### config.mk
export PLATFORM = asap7
export DESIGN_NAME = traffic_light_fsm
export DESIGN_NICKNAME = d
export VERILOG_FILES = /design/src/rtl/traffic_light_fsm.sv
export SDC_FILE = /design/constraint.sdc
export NUM_CORES = 1
export LEC_CHECK = 0
export BUFFER_PORTS_ARGS = -buffer_cell BUFx2_ASAP7_75t_R
export CAP_MARGIN = 20
export CORE_ASPECT_RATIO = 0.9
export CORE_MARGIN = 0.5
export CORE_UTILIZATION = 30
export CORNER = BC
export CTS_CLUSTER_SIZE = 25
export DETAILED_ROUTE_END_ITERATION = 8
export GPL_ROUTABILITY_DRIVEN = 1
export PLACE_DENSITY = 0.56
export SETUP_SLACK_MARGIN = 15.0
export SYNTH_ARGS = -nofsm -noshare
export SYNTH_HDL_FRONTEND = slang
export SYNTH_SLANG_ARGS = --single-unit
### constraint.sdc
# times in ps, capacitances in fF
create_clock -name clk -period 170 [get_ports clk]
set_input_delay 25.5 -clock clk [delete_from_list [all_inputs] [get_ports clk]]
set_output_delay 25.5 -clock clk [all_outputs]
set_load 3 [all_outputs]
### src/rtl/traffic_light_fsm.sv
// Highway / farm-road traffic light controller.
// The highway stays green until a farm-road car is seen and the long timer has
// expired. The farm road then gets green until its car leaves or the long timer
// expires. Each change of state pulses st for one cycle, which clears both
// external interval timers. All outputs come straight from flops.
module traffic_light_fsm (
   input  logic       clk,
   input  logic       rst,
   input  logic       c,
   input  logic       tl,
   input  logic       ts,
   output logic       st,
   output logic [1:0] hl,
   output logic [1:0] fl
);

   localparam logic [1:0] LIGHT_GREEN  = 2'b00;
   localparam logic [1:0] LIGHT_YELLOW = 2'b01;
   localparam logic [1:0] LIGHT_RED    = 2'b10;

   typedef enum logic [2:0] {
      INIT = 3'd0,
      HG   = 3'd1,
      HY   = 3'd2,
      FG   = 3'd3,
      FY   = 3'd4
   } state_t;

   state_t     state_q, state_d;
   logic       st_q, st_d;
   logic [1:0] hl_q, hl_d;
   logic [1:0] fl_q, fl_d;
   logic       cs1_q, cs1_d;
   logic       cs_q, cs_d;
   logic       tlq, tsq;
   logic       settled;

   // Next-state, timer-start and light decode; lights follow the next state so
   // the registered codes always match the state register with no input path.
   always_comb begin
      // NOTE: every signal assigned here gets a default first, so no branch
      // can leave one unassigned and infer a latch.
      state_d = state_q;
      hl_d    = LIGHT_RED;
      fl_d    = LIGHT_RED;

      // Two-flop synchronizer for the asynchronous car sensor.
      cs1_d = c;
      cs_d  = cs1_q;

      // A timeout seen while the clear pulse is still in flight is stale.
      settled = ~st_q;
      tlq     = tl & settled;
      tsq     = ts & settled;

      unique case (state_q)
         INIT:    state_d = HG;
         HG:      if (cs_q && tlq)                 state_d = HY;
         HY:      if (tsq)                         state_d = FG;
         // A departed car only ends farm green once the timers have settled.
         FG:      if (settled && (!cs_q || tlq))   state_d = FY;
         FY:      if (tsq)                         state_d = HG;
         default: state_d = INIT;
      endcase

      // Timer start is high for exactly the cycle after any state change.
      st_d = (state_d != state_q);

      unique case (state_d)
         HG: begin
            hl_d = LIGHT_GREEN;
            fl_d = LIGHT_RED;
         end
         HY: begin
            hl_d = LIGHT_YELLOW;
            fl_d = LIGHT_RED;
         end
         FG: begin
            hl_d = LIGHT_RED;
            fl_d = LIGHT_GREEN;
         end
         FY: begin
            hl_d = LIGHT_RED;
            fl_d = LIGHT_YELLOW;
         end
         default: begin
            hl_d = LIGHT_RED;
            fl_d = LIGHT_RED;
         end
      endcase
   end

   // State, registered outputs and synchronizer; reset forces all-red with st
   // held high so both timers are cleared before highway green is entered.
   always_ff @(posedge clk or posedge rst) begin
      // NOTE: sequential state uses non-blocking assignments so every flop
      // samples the pre-edge value of the others regardless of statement order.
      if (rst) begin
         state_q <= INIT;
         st_q    <= 1'b1;
         hl_q    <= LIGHT_RED;
         fl_q    <= LIGHT_RED;
         cs1_q   <= 1'b0;
         cs_q    <= 1'b0;
      end else begin
         state_q <= state_d;
         st_q    <= st_d;
         hl_q    <= hl_d;
         fl_q    <= fl_d;
         cs1_q   <= cs1_d;
         cs_q    <= cs_d;
      end
   end

   assign st = st_q;
   assign hl = hl_q;
   assign fl = fl_q;

endmodule

* Word-level counts from Yosys, hierarchy flattened
Cells that the tools add are included.
Storage, ports and cells: flip-flop bits (word level) 10, input bits 5, word-level logic and storage cells 30
Cells by class: equality and inequality tests 9, mux-type cells 7, bitwise logic cells 3, reduce and logical (&&, ||, !) cells 5
Operators by type and width (number):
- 3-bit one-hot mux with 5 select lines | 1
- 3-bit by 2-bit == test with 1-bit output, second input constant | 4
- 3-bit 2-to-1 mux | 4
- 2-bit one-hot mux with 2 select lines | 2
- 3-bit by 1-bit == test with 1-bit output, second input constant | 2
- 3-bit == test, second input constant | 2
- 3-bit logical NOT | 1
- 3-bit != test | 1
- 1-bit bitwise AND | 2
- 1-bit logical AND | 2
- 1-bit logical NOT | 1
- 1-bit logical OR | 1
- 1-bit NOT | 1

* Depth between registers and ports, before layout
Gate-level depths: netlist of run 1.
depth in word-level cells 8, depth in mapped cells 5, gate-level depth less buffers 4

* Worst setup path before layout of run 1
OpenSTA, ideal clock, no wires.
kind register to register, start point register st_q (netlist: st), end point register state_q[2], setup time 14.6 ps, arrival 113.7 ps, data required time 155.4 ps, slack 41.7 ps, cell stages (with the launch flop) 5, path buffers 1, clock period less this slack 128.3 ps, cell sequence DFFASRHQNx1 -> BUFx6f -> NAND2x1 -> AND4x1 -> AO21x2
On the way: longest elaborated chain between the ends 6, elaborated cells between the ends (all ways) 11
Ends and longest elaborated chain:
- start, declared | RTL line 30 | logic st_q, st_d;
- start signal, assigned | RTL line 107 | st_q <= st_d;
- 1-bit NOT (*) | RTL line 52 | settled = ~st_q;
- 1-bit bitwise AND | RTL line 53 | tlq = tl & settled;
- 1-bit logical OR | RTL line 61 | FG: if (settled && (!cs_q || tlq)) state_d = FY;
- 1-bit logical AND | RTL line 61
- 3-bit 2-to-1 mux | RTL line 61
- 3-bit one-hot mux with 5 select lines (*) | RTL line 56 | unique case (state_q)
- end signal, assigned | RTL line 106 | state_q <= state_d;
- end, declared | RTL line 29 | state_t state_q, state_d;
Mark *: on every way between the ends. The rest lies on a longest branch, timed or not.

==> summary.txt, run 1 <==
Setup path
  – Crit-path cells: INVx2, BUFx2
  – CP arrival: 123 ps
  – Worst path slowest cell: DFFASRHQNx1
  – CP max stage delay: 54 ps
  – Crit path kind: flip-flop to primary output
  – R2r endpoint: state_q[2]
  – Worst EP required: 145 ps
  – Delay-heaviest family, CP: flip-flops
  – Worst Reg-to-Reg Cells: 3
  – Buf/Inv on CP: 2
  – Worst setup SP type: flip-flop
  – Origin of the critical flop-to-flop path: st
  – Setup crit end kind: primary output
  – CP max FO: 5
  – Stages on worst setup path: 2
  – Reg2Reg Setup Slack: 22 ps

Floorplan
  – Std-Cell Rows: 17
  – I/O pin count: 10
  – Die width: 6.21 um
  – Initial Util: 31.1%
  – CORE AREA: 23.5 um^2
  – Die height: 5.69 um
  – Full die area: 35.3 um^2

Final layout
  – P&R area growth vs syn: 24.8%
  – N_diodes: 0
  – Share of cells above drive strength 1: 31.9%
  – Nets: 75

Logic synthesis
  – Register area share after synthesis: 46.5%
  – Mapped Cells: 51
  – FF+latch count, synth: 9
  – Yosys warning count: 1
  – Synth Area per Inst: 0.144 um^2
  – Synth unique cells: 22
  – Synthesized area: 7.33 um^2

Clock network
  – Post CTS Setup Buffer Count: 0
  – Clk buf depth: 2
  – Clk root buf: BUFx2
  – H-tree levels: 1
  – Clock buffer count from CTS: 3
  – Worst skew pair latency: 28 ps
  – Clock slew at reported path FFs: 13 ps
  – CTS tree: built
  – Clk sinks: 9

STA
  – Setup TNS: 0 ps
  – Max Freq: 6750 MHz
  – Worst Skew: 1.37 ps
  – Final Hold Fails: 0
  – Worst slew pin tran: 66.1 ps
  – Post-route minimum period: 148 ps
  – Period utilisation layout: 87.2%
  – Slew HR: 79.3%
  – RSZ-0062 raised after global routing: false
  – Final setup viols: 0
  – Max Slew Vio Count: 0
  – Worst setup margin: 21.8 ps

Global route
  – Largest net degree at the start of global routing: 10
  – First-pass GRT wire length: 178 um
  – Grt ovf: 0
  – Vias in the first global route: 430
  – GRT Overall Usage: 4.37%

Power
  – LEAKAGE: 0.00392 uW
  – Worst ir drop on vdd: 10.6 mV
  – Pwr dens: 44,400 nW/um^2

Run status
  – Outcome: finished clean

Place
  – Hpwl dp: 81.4 um
  – Post-Place Setup Slack: 24.7 ps
  – Routability cong.: 0.481
  – Port buffer count: 9

Route
  – Post-Route WL: 105 um
  – Initial drt markers: 10
  – First-pass DRT Iterations: 2
  – Antenna Nets Post-Route: 0
  – DRC: 0
  – Vias per cell: 4.54
  – Vias: 468
  – Drt wl/cell: 1.02 um

Hold path
  – Hold Path Origin: c
  – Hold EP: cs1_q
  – Hold Crit Depth: 2
  – Hold Path Class: primary input to flip-flop

Run
  – Max-Cap Viols: 0
[state kept, by name, indices dropped and copies added (netlist names)]
name     cells
state_q      3
hl           2
cs1_q        1
cs_q         1
fl           1
st           1
[cell families after synthesis]
group	count (synthesis)	synth area share [%]
buffers and inverters	15	14.9
AND/OR/NAND/NOR	13	17.5
AO/OA/AOI/OAI	12	18.1
flip-flops	9	46.5
XOR/XNOR	1	2.39
other	1	0.596
[cell usage after synthesis]
cell         count  share of area (%)
DFFASRHQNx1      9                 47
TIEHIx1          1               0.60
AND2x4           1                2.0
INVx2            2                1.6
NAND2x1          2                2.4
OA21x2           2                2.8
XOR2x1           1                2.4
NOR3x1           1                2.2
BUFx4f           1                1.6
BUFx6f           3                6.0
AND3x1           5                6.0
AOI22x1          1                2.0
AO21x2           1                1.4
NOR2x1           3                3.6
AO32x1           1                1.6
AOI211x1         1                2.4
BUFx2            1               0.99
OAI21x1          1                1.6
AND4x1           1                1.4
INVx1            8                4.8
OA211x2          1                1.6
AO21x1           4                4.8
[where the power goes]
| group | switching, uW | internal, uW |
|---|---|---|
| clock | 27.6 | 31.1 |
| sequential | 48.0 | 114 |
| combinational | 90.5 | 95.2 |
[per-layer routing]
metal | routed length [um] | global-route usage (%) | vias up
M7 | 0 | 0 | -
M6 | 0 | 0 | 0
M5 | 1 | 1.36 | 0
M4 | 9 | 2.40 | 4
M3 | 48 | 7.89 | 20
M2 | 45 | 9.98 | 258
M1 | - | - | 186
[worst max-delay path by stage]
stage	from	endpoint	slack (ps)
3_3_place_gp	st	state_q[2]	24
6_report	state_q[2]	fl[0]	22
2_1_floorplan	st	state_q[2]	42
4_1_cts	state_q[2]	fl[0]	21
5_1_grt	state_q[2]	fl[0]	16
3_5_place_dp	st	state_q[2]	25
[worst reg2reg max path: cells and delay by family, from the launching register on]
family,cells,stage delay (ps)
AOI/OAI and AO/OA,1,14
DFF,1,61
and+or+nand+nor,2,59
[area by class of cell]
cell class	instances	area, um^2
fill	122	14.4
sequential	9	3.41
multi-input combinational	26	2.78
tap	34	0.991
timing repair buffer	11	0.816
inverter	10	0.467
tie	9	0.394
clock buffer	4	0.292
[metrics by stage]
stage | cell area (um^2) | util, % | hold WS [ps] | std cells | power [uW]
after global routing | 9.16 | 38.9 | 6.40 | 103 | 420
after detailed placement | 8.79 | 37.3 | 26.6 | 98 | 348
after floorplan | 7.68 | - | 15.5 | 59 | 349
after CTS | 9.16 | 38.9 | 7.14 | 103 | 407
final | 9.16 | 38.9 | 7.40 | 103 | 406
after global placement | 8.79 | 37.3 | 26.6 | 98 | 349
[cells in the final DEF (no fill, tap or decap)]
cell / synthesis / final
DFFASRHQNx1: 9 / 9
INVx1: 8 / 8
BUFx3: 0 / 1
NOR2x1: 3 / 3
AND2x4: 1 / 1
AO21x1: 4 / 4
BUFx2: 1 / 14
INVx2: 2 / 2
XOR2x1: 1 / 1
NOR3x1: 1 / 1
OA211x2: 1 / 1
AND4x1: 1 / 1
NAND2x1: 2 / 2
AOI22x1: 1 / 1
AO32x1: 1 / 1
TIEHIx1: 1 / 9
AOI211x1: 1 / 1
OA21x2: 2 / 2
AO21x2: 1 / 1
AND3x1: 5 / 5
OAI21x1: 1 / 1
[repair_timing]
| action | 4_1_cts | 5_1_grt |
|---|---|---|
| gates resized for setup | 0 | 0 |
| hold endpoints to repair | 1 | 0 |
| hold buffers | 1 | 0 |
(Power assumes the default switching activity.)
==> run 2, diff against run 1 <==
- GPL_TIMING_DRIVEN: not set -> 0
==> run 2 against run 1 <==
Compared with the run above:
- cell area is 7.0% higher
- total power grew 11%
- non-clock buffer count grew 5
- via count is 4.9% higher
- register-to-register slack better by 3 ps
- sequential power fell by 23%
- highest routed layer unchanged
==> summary.txt, run 2 (synthesized netlist as in run 1, its figures left out) <==
Run status
  – Outcome: finished clean

STA
  – Max Freq: 6650 MHz (-1.4%)
  – Max Slew Vio Count: 0 (unchanged)
  – RSZ-0062 raised after global routing: false
  – Period utilisation layout: 88.4% (+1.2 points)
  – Post-route minimum period: 150 ps (+2.09 ps)
  – Worst slew pin tran: 63.7 ps (-2.45 ps)
  – Setup TNS: 0 ps (unchanged)
  – Worst Skew: 1.84 ps (+0.469 ps)
  – Final setup viols: 0 (unchanged)
  – Final Hold Fails: 0 (unchanged)
  – Slew HR: 80.1% (+0.77 points)

Route
  – Vias per cell: 4.55 (about the same)
  – DRC: 0 (unchanged)
  – Antenna Nets Post-Route: 0 (unchanged)
  – Initial drt markers: 4 (-6)
  – Vias: 491 (+4.9%)
  – Post-Route WL: 111 um (+5.7%)
  – First-pass DRT Iterations: 2 (unchanged)
  – Drt wl/cell: 1.03 um (+0.82%)

Setup path
  – Setup crit end kind: primary output
  – Worst setup SP type: flip-flop
  – Worst Reg-to-Reg Cells: 6 (+3)
  – CP arrival: 125 ps (+2 ps)
  – CP max FO: 5 (unchanged)
  – Worst EP required: 145 ps (about the same)
  – Reg2Reg Setup Slack: 25 ps (+3 ps)
  – Crit path kind: flip-flop to primary output

Run
  – Max-Cap Viols: 0 (unchanged)

Clock network
  – Clk sinks: 9 (unchanged)
  – Worst skew pair latency: 29 ps (about the same)
  – Clock slew at reported path FFs: 13 ps (about the same)
  – Clk buf depth: 2 (unchanged)
  – H-tree levels: 1 (unchanged)
  – Clock buffer count from CTS: 3 (unchanged)
  – Clk root buf: BUFx2
  – CTS tree: built

Floorplan
  – Full die area: 35.3 um^2 (unchanged)
  – Die height: 5.69 um (unchanged)
  – Die width: 6.21 um (unchanged)
  – CORE AREA: 23.5 um^2 (unchanged)
  – Initial Util: 31.1% (unchanged)
  – Std-Cell Rows: 17 (unchanged)
  – I/O pin count: 10 (unchanged)

Power
  – Comb power frac: 58.7% (+13 points)
  – Psw: 177 uW (+6.7%)
  – Clock share of power: 13.6% (-0.9 points)
  – Pwr dens: 46,100 nW/um^2 (+3.9%)
  – Sw Ratio: 39.2% (-1.7 points)
  – Internal power: 275 uW (+14%)
  – Flop pwr share: 27.7% (-12 points)
  – LEAKAGE: 0.00464 uW (+19%)
  – Worst ir drop on vdd: 11.7 mV (+10%)

Final layout
  – N_diodes: 0 (unchanged)
  – Final instance area: 9.80 um^2 (+7.0%)
  – Number of flip-flops in the largest register: 3 (unchanged)
  – P&R area growth vs syn: 33.6%
  – Most frequent cells in the layout: 15 x BUFx2, 9 x DFFASRHQNx1, 9 x TIEHIx1
  – Reg with most FFs: state_q
  – Most common cell after layout, fill and taps aside: BUFx2
  – Share of cells above drive strength 1: 36.5% (+4.6 points)
  – FILL cells: 129 (+5.7%)
  – Nets: 80 (+6.7%)

Global route
  – Grt ovf: 0 (unchanged)
  – GRT Overall Usage: 4.86% (+0.49 points)
  – First-pass GRT wire length: 190 um (+6.7%)
  – Vias in the first global route: 469 (+9.1%)
  – Largest net degree at the start of global routing: 10 (unchanged)

Hold path
  – Hold Path Class: primary input to flip-flop
  – Hold Crit Depth: 2 (unchanged)

Place
  – Port buffer count: 9 (unchanged)
  – DP Area: 9.33 um^2 (+6.1%)
  – Hpwl dp: 82.8 um (+1.7%)
  – Routability cong.: 0.484 (+0.71%)
## run 2: per-stage QoR
stage | utilization (%) | hold slack, ps | std cells | power (uW) | worst slack [ps]
3_3_place_gp | 39.6 | 26.6 | 102 | 387 | 37.9
6_report | 41.6 | 6.82 | 108 | 452 | 19.7
3_5_place_dp | 39.6 | 26.6 | 102 | 387 | 38.1
2_1_floorplan | - | 15.5 | 59 | 349 | 41.7
5_1_grt | 41.6 | 6.06 | 108 | 468 | 16.2
4_1_cts | 41.5 | 6.48 | 108 | 452 | 16.1
## run 2: path summary, 6_finish.rpt
kind | to | start
max | fl[0] | state_q[2]
max in group asynchronous | fl[1] | rst
min in group asynchronous | hl[0] | rst
min | cs1_q | c
min reg2reg | cs_q | cs1_q
max reg2reg | st | state_q[2]
## run 2: cell type report
class                   count  area (um^2)  area share (%)
flip-flops and latches      9         3.41            34.8
multi-input cells          26         2.78            28.4
well taps                  34        0.991            10.1
repair buffers             11        0.816            8.33
plain buffers               5        0.627            6.40
inverters                  10        0.481            4.91
tie cells                   9        0.394            4.02
clock buffers               4        0.292            2.98
## run 2: critical path, cell delays in order (launching register included)
cell         delay [ps]
DFFASRHQNx1          43
BUFx6f               16
INVx3                 8
BUFx2                14
BUFx2                15
## run 2: layer usage
metal | global-route usage, % | share of wire [%] | wire, um | vias up
M5 | 2.99 | 3.6 | 4 | 0
M4 | 1.64 | 7.2 | 8 | 7
M2 | 10.2 | 42 | 47 | 271
M7 | 0 | 0 | 0 | -
M1 | - | - | - | 196
M6 | 0 | 0 | 0 | 0
M3 | 9.19 | 46 | 51 | 17
## run 2: what timing repair did
action | in CTS | in global routing
endpoints found under the hold margin | 1 | 0
hold buffers | 1 | 0
setup buffers | 1 | 0
gates resized for setup | 0 | 1
setup endpoints to repair | 1 | 1
## run 2: power groups by stage
stage	combinational, uW	clock [uW]	sequential (uW)
2_1_floorplan	223	0	126
3_3_place_gp	260	0	127
3_5_place_dp	260	0	127
4_1_cts	265	61.6	125
5_1_grt	278	63.9	126
6_report	265	61.4	125
==> run 3, diff against run 2 <==
- CORE_ASPECT_RATIO: 0.9 -> 1.2
==> run 3 against run 2 <==
Compared with the run above:
- global-route usage shrank 0.62 points
- sequential share of layout area shrank 0.41 points
- sequential cell count is the same
- wire length shrank 2.7%
- total power shrank 0.31%
- critical path type unchanged
==> summary.txt, run 3 (synthesized netlist as in run 1, its figures left out) <==
Route
  – Vias: 479 (-2.4%)
  – Antenna Nets Post-Route: 0 (unchanged)
  – Vias per cell: 4.28 (-5.9%)
  – Drt wl/cell: 0.964 um (-6.2%)
  – WL M3: 57 um (+12%)
  – DRC: 0 (unchanged)
  – Initial drt markers: 7 (+3)
  – Post-Route WL: 108 um (-2.7%)
  – First-pass DRT Iterations: 2 (unchanged)
  – M4 routed wirelength: 8 um (unchanged)
  – WL M2: 40 um (-15%)

Power
  – LEAKAGE: 0.00464 uW (unchanged)
  – Pwr dens: 45,400 nW/um^2 (-1.5%)
  – Worst ir drop on vdd: 9.37 mV (-20%)

Global route
  – Largest net degree at the start of global routing: 10 (unchanged)
  – GRT Overall Usage: 4.24% (-0.62 points)
  – First-pass GRT wire length: 177 um (-6.8%)
  – Grt ovf: 0 (unchanged)
  – Vias in the first global route: 448 (-4.5%)

Setup path
  – Crit path kind: flip-flop to primary output
  – Setup crit end kind: primary output
  – Worst path slowest cell: DFFASRHQNx1
  – Worst setup SP type: flip-flop
  – Most frequent CP cell: BUFx2
  – CP arrival: 123 ps (-2 ps)
  – Crit-path cells: BUFx6f, INVx3, BUFx2, BUFx2
  – Worst EP required: 145 ps (about the same)
  – CP max stage delay: 42 ps (about the same)
  – CP max FO: 5 (unchanged)

STA
  – Slew HR: 80.4% (+0.27 points)
  – Worst Skew: 2.05 ps (+0.211 ps)
  – Final Hold Fails: 0 (unchanged)
  – Setup TNS: 0 ps (unchanged)
  – Post-route minimum period: 149 ps (-1.55 ps)
  – RSZ-0062 raised after global routing: false
  – Worst slew pin tran: 62.8 ps (-0.874 ps)
  – Max Slew Vio Count: 0 (unchanged)
  – Final setup viols: 0 (unchanged)
  – Max Freq: 6720 MHz (+1.0%)
  – Hold Worst Slack: 7.66 ps (+0.839 ps)
  – Period utilisation layout: 87.5% (-0.91 points)

Final layout
  – Reg with most FFs: state_q
  – Nets: 80 (unchanged)
  – N_diodes: 0 (unchanged)
  – Post-Layout Cell Count: 112 (+3.7%)
  – Most common cell after layout, fill and taps aside: BUFx2
  – Most frequent cells in the layout: 15 x BUFx2, 9 x DFFASRHQNx1, 9 x TIEHIx1
  – Number of flip-flops in the largest register: 3 (unchanged)
  – Share of cells above drive strength 1: 36.5% (unchanged)
  – P&R area growth vs syn: 35.2%

Clock network
  – Clk buf depth: 2 (unchanged)
  – Clk root buf: BUFx2
  – H-tree levels: 1 (unchanged)
  – CTS tree: built
  – Clk sinks: 9 (unchanged)
  – Worst skew pair latency: 28 ps (about the same)
  – Clock buffer count from CTS: 3 (unchanged)
  – Clock slew at reported path FFs: 12 ps (about the same)

Place
  – Port buffer count: 9 (unchanged)
  – Inst Count DP: 106 (+3.9%)
  – Hpwl dp: 83.1 um (+0.36%)
  – Routability cong.: 0.484 (about the same)

Floorplan
  – Die width: 5.51 um (-11%)
  – Die height: 6.42 um (+13%)
  – Std-Cell Rows: 19 (+2)
  – CORE AREA: 22.7 um^2 (-3.5%)
  – I/O pin count: 10 (unchanged)
  – Full die area: 35.4 um^2 (about the same)
  – Initial Util: 32.3% (+1.1 points)

Run
  – Max-Cap Viols: 0 (unchanged)

Run status
  – Outcome: finished clean

Hold path
  – Hold Path Class: primary input to flip-flop
-- run 3: cell counts in the layout (fill, tap and decap cells not counted) --
Identical to the previous run, type by type.
-- run 3: metal layers --
| metal | share of wire (%) | global-route usage (%) | vias to the layer above |
|---|---|---|---|
| M7 | 0 | 0 | - |
| M6 | 0 | 0 | 0 |
| M5 | 1.9 | 1.95 | 0 |
| M4 | 7.4 | 1.65 | 7 |
| M3 | 53 | 8.63 | 17 |
| M2 | 37 | 8.60 | 258 |
| M1 | - | - | 197 |
-- run 3: layout make-up --
cell class / count / area [um^2]
tie: 9 / 0.394
buffer: 5 / 0.627
multi-input combinational: 26 / 2.78
clock buffer: 4 / 0.292
timing repair buffer: 11 / 0.816
tap: 38 / 1.11
inverter: 10 / 0.481
sequential: 9 / 3.41
fill: 129 / 12.8
-- run 3: worst max-delay path, delay by kind of cell, from the launching register on --
family / cells / cell delay, ps
buffers and inverters: 4 / 52
DFF: 1 / 42
-- run 3: path summary, 6_finish.rpt --
path / startpoint / end / slack (ps) / cells after the start
setup / recovery: state_q[2] / fl[0] / 21 / 4
hold / removal: c / cs1_q / 8 / 2
setup reg to reg: state_q[2] / st / 25 / 6
hold reg to reg: cs1_q / cs_q / 32 / 1
max in group asynchronous: rst / fl[1] / 130 / 2
min in group asynchronous: rst / hl[0] / 8 / 2
-- run 3: what timing repair did --
action | in CTS | in global routing
gates resized for setup | 0 | 1
setup buffers | 1 | 0
hold buffers | 1 | 0
pin swaps | 0 | 0
setup endpoints to repair | 1 | 1
hold endpoints to repair | 1 | 0
-- run 3: per-stage QoR --
step | utilization (%) | area (um^2) | worst slack, ps | power, uW
4_1_cts | 43.6 | 9.90 | 17.5 | 452
3_3_place_gp | 41.6 | 9.45 | 37.8 | 386
2_1_floorplan | - | 7.68 | 41.7 | 349
5_1_grt | 43.6 | 9.91 | 17.6 | 465
3_5_place_dp | 41.6 | 9.45 | 37.8 | 388
6_report | 43.6 | 9.91 | 21.2 | 450
-- run 3: power breakdown --
part | total [uW] | internal [uW] | switching [uW]
clock network | 58.7 | 31.1 | 27.6
registers | 125 | 114 | 11.5
logic | 267 | 130 | 137
total | 450 | 275 | 176
